`config.mk`:
```
export PLATFORM = asap7
export DESIGN_NAME = wb_slave_mem
export DESIGN_NICKNAME = d
export VERILOG_FILES = /design/src/rtl/wb_slave_mem.sv
export SDC_FILE = /design/constraint.sdc
export NUM_CORES = 2
export LEC_CHECK = 0
export ABC_AREA = 1
export BUFFER_PORTS_ARGS = -buffer_cell BUFx4_ASAP7_75t_R
export CORE_MARGIN = 2.5
export CORE_UTILIZATION = 35
export CORNER = TC
export CTS_CLUSTER_DIAMETER = 8
export DETAILED_ROUTE_END_ITERATION = 12
export PLACE_DENSITY_LB_ADDON = 0.08
export SLEW_MARGIN = 5
export SYNTH_ARGS = -nofsm -noshare
export SYNTH_HDL_FRONTEND = slang
export SYNTH_SLANG_ARGS = --single-unit
```
`constraint.sdc`:
```
# times in ps, capacitances in fF
create_clock -name clk -period 486 [get_ports clk]
set_clock_uncertainty 15 [all_clocks]
set_input_delay 24.3 -clock clk [delete_from_list [all_inputs] [get_ports clk]]
set_output_delay 24.3 -clock clk [all_outputs]
set_load 5 [all_outputs]
```
`src/rtl/wb_slave_mem.sv`:
```
// rtl/wb_slave_mem.sv - Wishbone classic single-access slave with word-organised data memory
//
// Wishbone classic slave backed by DEPTH_WORDS x 32-bit storage.
// Each request gets a fixed number of wait states before its response.
// Writes honour the byte-lane enables.
// A misaligned or out-of-window address terminates with wb_err_o instead of wb_ack_o.
//
// Ports:
//   clk       rising-edge clock
//   reset     asynchronous active-low reset
//   wb_cyc_i  bus cycle in progress; low during a wait state aborts the access
//   wb_stb_i  strobe; request valid when wb_cyc_i & wb_stb_i
//   wb_we_i   1 = write, 0 = read
//   wb_adr_i  byte address
//   wb_dat_i  write data
//   wb_sel_i  byte-lane enables, bit k covers bits [8k+7:8k]
//   wb_dat_o  read data, held between reads
//   wb_ack_o  one-cycle successful termination
//   wb_err_o  one-cycle error termination

module wb_slave_mem #(
    parameter int          DEPTH_WORDS = 64,
    parameter logic [31:0] BASE_ADDR   = 32'h0000_0000,
    parameter int          WAIT_STATES = 1
) (
    input  logic        clk,
    input  logic        reset,
    input  logic        wb_cyc_i,
    input  logic        wb_stb_i,
    input  logic        wb_we_i,
    input  logic [31:0] wb_adr_i,
    input  logic [31:0] wb_dat_i,
    input  logic [3:0]  wb_sel_i,
    output logic [31:0] wb_dat_o,
    output logic        wb_ack_o,
    output logic        wb_err_o
);

    localparam int IDX_W = $clog2(DEPTH_WORDS);

    typedef enum logic [1:0] {S_IDLE, S_WAIT, S_RESP} state_t;

    state_t            state;
    logic [3:0]        wait_cnt;
    logic [IDX_W-1:0]  idx_q;
    logic              we_q;
    logic [3:0]        sel_q;
    logic [31:0]       dat_q;
    logic              fault_q;
    logic [31:0]       mem [DEPTH_WORDS];

    logic              req;
    logic [31:0]       off;
    logic [IDX_W-1:0]  idx_in;
    logic              fault_in;
    logic              commit;
    logic              c_fault;
    logic              c_we;
    logic [3:0]        c_sel;
    logic [31:0]       c_dat;
    logic [IDX_W-1:0]  c_idx;

    // Decode the live bus request. The commit source is the live bus when a
    // zero-wait request commits straight from IDLE. Otherwise it is the
    // request latched at sample time.
    always_comb begin
        req      = wb_cyc_i & wb_stb_i;
        off      = wb_adr_i - BASE_ADDR;
        idx_in   = off[IDX_W+1:2];
        fault_in = (wb_adr_i[1:0] != 2'b00)
                || (wb_adr_i < BASE_ADDR)
                || ((off >> 2) >= 32'(DEPTH_WORDS));

        if (state == S_IDLE) begin
            c_fault = fault_in;
            c_we    = wb_we_i;
            c_sel   = wb_sel_i;
            c_dat   = wb_dat_i;
            c_idx   = idx_in;
        end else begin
            c_fault = fault_q;
            c_we    = we_q;
            c_sel   = sel_q;
            c_dat   = dat_q;
            c_idx   = idx_q;
        end

        commit = 1'b0;
        if (state == S_IDLE) begin
            commit = req && (WAIT_STATES == 0);
        end else if (state == S_WAIT) begin
            // Dropping cyc on the commit edge counts as an abort.
            commit = wb_cyc_i && (wait_cnt == 4'd0);
        end
    end

    // The storage array is written here so that an asserted reset also
    // suppresses any commit. The reset branch leaves the array alone, so
    // memory contents survive reset.
    always_ff @(posedge clk or negedge reset) begin
        if (!reset) begin
            state    <= S_IDLE;
            wait_cnt <= 4'd0;
            idx_q    <= '0;
            we_q     <= 1'b0;
            sel_q    <= 4'd0;
            dat_q    <= 32'd0;
            fault_q  <= 1'b0;
            wb_dat_o <= 32'd0;
            wb_ack_o <= 1'b0;
            wb_err_o <= 1'b0;
        end else begin
            wb_ack_o <= 1'b0;
            wb_err_o <= 1'b0;

            case (state)
                S_IDLE: begin
                    if (req) begin
                        idx_q   <= idx_in;
                        we_q    <= wb_we_i;
                        sel_q   <= wb_sel_i;
                        dat_q   <= wb_dat_i;
                        fault_q <= fault_in;
                        if (WAIT_STATES == 0) begin
                            state <= S_RESP;
                        end else begin
                            state    <= S_WAIT;
                            wait_cnt <= 4'(WAIT_STATES - 1);
                        end
                    end
                end
                S_WAIT: begin
                    if (!wb_cyc_i) begin
                        state <= S_IDLE;
                    end else if (wait_cnt == 4'd0) begin
                        state <= S_RESP;
                    end else begin
                        wait_cnt <= wait_cnt - 4'd1;
                    end
                end
                S_RESP: begin
                    state <= S_IDLE;
                end
                default: begin
                    state <= S_IDLE;
                end
            endcase

            if (commit) begin
                wb_err_o <= c_fault;
                wb_ack_o <= !c_fault;
                if (!c_fault) begin
                    if (c_we) begin
                        for (int k = 0; k < 4; k++) begin
                            if (c_sel[k]) begin
                                mem[c_idx][8*k +: 8] <= c_dat[8*k +: 8];
                            end
                        end
                    end else begin
                        wb_dat_o <= mem[c_idx];
                    end
                end
            end
        end
    end

endmodule

```
# Yosys cells after proc, flatten, opt, wreduce, memory -nomap -nowiden
# Memories as Yosys holds them, arrays and structs flattened. A register that Yosys moved wholly into a read port is not among the register bits.
# Cells that the tools add are included.
[word_totals] reg_bits=52 ram_bits=2048 out_inout_bits=34 n_memories=1
[classes] addsub=1 magnitude_cmp=1 n_eq_ne=5 n_mux=37 bitwise=3 n_reduce_logical=16
[memory_table] memory="mem" words=64 width=32 rd=1 rd_clocked_by_memory_dff=1 write_ports=1 line="50" text="logic [31:0] mem [DEPTH_WORDS];"
[ops] operator="$mux 32" count=1
[ops] operator="$ge 30x7->1 const B" count=1
[ops] operator="$mux 1" count=26
[ops] operator="$mux 4" count=4
[ops] operator="$pmux 4 s2" count=1
[ops] operator="$mux 2" count=3
[ops] operator="$mux 6" count=1
[ops] operator="$ne 2x2->1 const B" count=3
[ops] operator="$logic_and 1x1->1" count=5
[ops] operator="$logic_not 4->1" count=1
[ops] operator="$pmux 2 s2" count=1
[ops] operator="$reduce_and 2->1" count=2
[ops] operator="$reduce_and 4->1" count=1
[ops] operator="$reduce_bool 2->1" count=2
[ops] operator="$sub 4x1->4 const B" count=1
[ops] operator="$ne 3x2->1 const B" count=1
[ops] operator="$reduce_and 3->1" count=1
[ops] operator="$eq 2x1->1 const B" count=1
[ops] operator="$logic_not 1->1" count=2
[ops] operator="$logic_not 2->1" count=1
[ops] operator="$not 1->1" count=2
[ops] operator="$and 1x1->1" count=1
[ops] operator="$logic_or 1x1->1" count=1

# Logic depth before layout (Yosys ltp)
[depth] depth_word=8 mapped_depth=15 ltp_nobuf=11

# Worst setup path after synthesis
# No wires, ideal clock.
[synth_timing] path_type="reg2reg" startpoint="register state[1]" endpoint="memory mem[24][10]" setup_time_ps=20.6 arrival_ps=385.4 setup_slack_ps=65.0 path_stages_with_launch=15 n_path_buf=5 period_less_slack_ps=421.0 cell_sequence="DFFASRHQNx1 > BUFx3 > NAND2x2 > INVx4 > BUFx4f > AOI21x1 > INVx1 > AND3x1 > BUFx3 > AND2x2 > BUFx3 > INVx2 > BUFx2 > OAI21x1 > NAND2x1"
[synth_via] elab_chain_len=8
[synth_rtl] element="from (decl)" line="43" text="state_t state;"
[synth_rtl] element="from (signal assigned)" line="102" text="state <= S_IDLE;"
[synth_rtl] element="from (signal assigned)" line="125" text="state <= S_RESP;"
[synth_rtl] element="from (signal assigned)" line="127" text="state <= S_WAIT;"
[synth_rtl] element="$logic_not 2->1" line="74, 89"
[synth_rtl] element="$mux 4" line="74" text="if (state == S_IDLE) begin"
[synth_rtl] element="$mux 1" line="155" text="if (c_sel[k]) begin"
[synth_rtl] element="$mux 1" line="153" text="if (c_we) begin"
[synth_rtl] element="$mux 1" line="152" text="if (!c_fault) begin"
[synth_rtl] element="$mux 1" line="149" text="if (commit) begin"
[synth_rtl] element="$logic_and 1x1->1 (implied by the code)" line="156" text="mem[c_idx][8*k +: 8] <= c_dat[8*k +: 8];"
[synth_rtl] element="$mux 1 (implied by the code)" line="156"
[synth_rtl] element="to (decl)" line="50"
# Several ways; a longest one is shown, not always the timed one.

# Worst setup path after layout
[layout_timing] startpoint="register state[0]" endpoint="register wb_dat_o[6], read port of mem"
[layout_via] elab_chain_len=4
[layout_rtl] element="$eq 2x1->1 / $logic_not 2->1 (equally long branches)" line="91, 74, 89"
[layout_rtl] element="$mux 1, on equally long branches" line="91, 74"
[layout_rtl] element="$mux 1 / $not 1->1 (equally long branches)"
[layout_rtl] element="$reduce_and 3->1 (no line)"
[layout_rtl] element="to (decl)" line="34" text="output logic [31:0] wb_dat_o,"
# Several ways; a longest one is shown, not always the timed one.
# A chain may end at the register's enable or synchronous reset.

==> flow_summary.ini <==
[worst_setup_path]
crit_buf_inv = 3
reg2reg_setup_slack_ps = -20
r2r_start = state[0]$_DFFE_PN0P_
cp_max_fo = 38
critPathMaxStageDelay_ps = 72
end_kind = flop
r2r_cells = 11
crit_chain = BUFx6f, NAND3x2, BUFx3, BUFx3, AOI21x1, OAI21x1, AOI21x1, OAI21x1, NAND2x2, NOR3x2, AOI21x1
rr_endpoint = wb_dat_o[6]$_DFFE_PN0P_
critPathSlowestCell = DFFASRHQNx1
path_common_cell = AOI21x1
crit_arrival_ps = 614
worst_setup_path_start_kind = flop
worst-setup-path-type = flop to flop
critical_path_required_ps = 594
critical-path-top-delay-family = buffers and inverters

[cells_and_area]
diodes = 0
multi_input_area_um2 = 1240
fin_nets = 17600
fill_cells = 29400
fin_area_um2 = 2440
area_growth_pct = 17.0
drive_gt1_share_pct = 17.6
seq_area_um2 = 629

[sta]
slew_headroom_pct = 19.4
rsz0062_at_grt = yes
setup_slack_ps = -19.9
fin_crit_ps = 506
period_share_pct = 104
worstMarginPinSlew_ps = 258
max_freq_mhz = 1980
hold_viol_final = 0
drv_slew = 0
setup_viol = 315
fin_setup_tns_ps = -1539

[logic_synthesis]
ys_async_sr_fraction_pct = 3.94
post_synth.cell_area_avg_um2 = 0.126
yosysSeqAreaShare_pct = 30.1
synth_most_common_cell = OAI21x1
synthCells = 16600
yosysWarnings = 1
yosys.area.top_type = DFFHQNx1
synth_area_um2 = 2090
yosys-top-cells-count = OAI21x1 (3165), NAND2x1 (2485), INVx1 (2124)
ys.flop_type = DFFHQNx1
ys_seq_elements = 2132
synth_area_leaders = DFFHQNx1 (29%), OAI21x1 (18%), NAND3x1 (16%)
yosysUniqueCellTypes = 30
synth.top_cell.area_share_pct = 28.6

[grt]
grt_max_degree = 88
grt_pass1_vias = 130000
gr-total-overflow = 0
grt_use_total_pct = 12.4
grt_pass1_wl_mm = 98.8

[route]
wl_per_cell_um = 3.91
antenna_left = 0
drt_first_iter_violations = 1481
drcViolationCount = 0
via_per_inst = 8.23
wl_m2_mm = 30.4
dr.pass1.iters = 4
route.m4.wl_mm = 5.09
num_vias = 154000
totalWireLength_mm = 73.1
wl_m3_mm = 36.3

[cts]
clk_pin_slew_ps = 13
cts_made_buffers = 268
clock_sinks = 2132
h-tree-depth = 5
insertion_delay_ps = 141
cts.path.max_buffers = 4
clockRootBuffer = BUFx16f
cts_tree = done

[floorplan]
core_area_um2 = 5940
die_x_um = 82.2
start_util_pct = 35.2
die_area_um2 = 6760
rows = 285
io_pins = 107
die_h_um = 82.2

[hold_path]
hold_path_class = input port to asynchronous set/reset pin

[job]
drv_cap = 0

[status]
status = complete, but fails checks
violations = setup timing

[place]
gp_congestion = 0.592
dpl.hpwl_mm = 50.9
pre_cts_slack_ps = -34.1
place_area_um2 = 2190
port_buffers = 106

[pwr]
peakVddDrop_uv = 5470
power_density_nw_per_um2 = 8990
p_leak_uw = 2.42
[metrics by stage]
stage	std cells	utilization, %	total power, uW	hold WS [ps]
6_report	18700	41.1	22000	39.7
4_1_cts	18600	40.5	21800	0.241
3_3_place_gp	17600	36.9	12000	31.8
5_1_grt	18700	41.1	22400	32.0
2_1_floorplan	16700	-	9740	-11.9
3_5_place_dp	17600	36.9	12000	31.9
[worst max-delay path by stage]
stage                               startpoint                  endpoint  slack, ps  cells after the start
after floorplan           state[1]$_DFFE_PN0P_     mem[24][10]$_DFFE_PP_         65                     14
after CTS                 state[0]$_DFFE_PN0P_   wb_dat_o[2]$_DFFE_PN0P_        -14                     15
after global routing      state[0]$_DFFE_PN0P_      mem[37][0]$_DFFE_PP_        -34                     13
final                     state[0]$_DFFE_PN0P_   wb_dat_o[6]$_DFFE_PN0P_        -20                     11
after global placement    state[1]$_DFFE_PN0P_  wb_dat_o[28]$_DFFE_PN0P_        -35                     13
after detailed placement  state[1]$_DFFE_PN0P_  wb_dat_o[23]$_DFFE_PN0P_        -34                     14
[cell usage in the layout, fill, tap and decap left out, types with 18 or more instances in the layout]
| cell type | Yosys | final |
|---|---|---|
| AND2x2 | 68 | 18 |
| DFFHQNx1 | 2048 | 2048 |
| NAND2x1 | 2485 | 2458 |
| BUFx12f | 0 | 143 |
| NAND3x1 | 2055 | 2002 |
| BUFx4f | 23 | 79 |
| INVx1 | 2124 | 2097 |
| NAND3x2 | 4 | 57 |
| OAI21x1 | 3165 | 3165 |
| BUFx4 | 61 | 110 |
| INVx2 | 46 | 40 |
| BUFx24 | 0 | 302 |
| TIEHIx1 | 1 | 84 |
| BUFx3 | 391 | 762 |
| BUFx6f | 24 | 660 |
| AND2x4 | 0 | 48 |
| BUFx2 | 1202 | 460 |
| NOR2x1 | 532 | 527 |
| BUFx16f | 0 | 52 |
| NOR3x1 | 38 | 33 |
| NAND2x2 | 1 | 28 |
| INVx3 | 2 | 39 |
| BUFx10 | 0 | 102 |
| INVx6 | 0 | 20 |
| OA21x2 | 78 | 78 |
| AOI21x1 | 1940 | 1940 |
| DFFASRHQNx1 | 84 | 84 |
| INVx5 | 0 | 20 |
| AO21x1 | 148 | 144 |
[flip-flops by register name, summed over array words and instances (netlist names)]
| name | flops |
|---|---|
| mem | 2048 |
| dat_q | 32 |
| wb_dat_o | 32 |
| idx_q | 6 |
| sel_q | 4 |
| wait_cnt | 4 |
| state | 2 |
| fault_q | 1 |
| wb_ack_o | 1 |
| wb_err_o | 1 |
| we_q | 1 |
[worst min-delay path: cells and delay by family]
family                 cells  cell delay [ps]
buffers and inverters      8              196
[kinds of logic after synthesis]
kind of cell / after synthesis / synth area share (%)
other cells: 1 / 0.00209
compound gates: 5333 / 29.5
buf+inv: 3903 / 11.2
flops: 2132 / 30.1
xor+xnor: 2 / 0.0154
simple gates: 5203 / 29.1
[routing by layer]
metal | part of all wire, % | vias up | GRT usage (%)
M1 | - | 55200 | -
M2 | 42 | 91500 | 29.9
M3 | 50 | 6624 | 25.9
M4 | 7.0 | 697 | 2.65
M5 | 1.8 | 2 | 1.58
M6 | 0 | 0 | 0
M7 | 0 | - | 0
[layout make-up]
| cell class | instances | area share, % |
|---|---|---|
| Timing Repair Buffer | 2297 | 11.7 |
| Inverter | 2176 | 4.04 |
| Timing Repair inverter | 1 | 0.0131 |
| Clock buffer | 384 | 5.75 |
| Sequential cell | 2132 | 25.7 |
| Multi-Input combinational cell | 10500 | 50.7 |
| Tap cell | 1000 | 1.19 |
| Tie cell | 84 | 0.150 |
| Clock inverter | 99 | 0.707 |
[power breakdown]
| group | internal, uW | switching, uW | total, uW |
|---|---|---|---|
| sequential | 5370 | 62.8 | 5430 |
| clock | 6590 | 2860 | 9450 |
| combinational | 1900 | 5180 | 7080 |
[timing repair]
item,4_1_cts,5_1_grt
endpoints found under the setup margin,1545,1692
resized for setup,344,336
pin swaps,95,186
setup buffers,48,128
endpoints found under the hold margin,1330,0
hold buffers,440,0
gates cloned,6,28
Note: power is estimated with default switching activity, not from simulation.
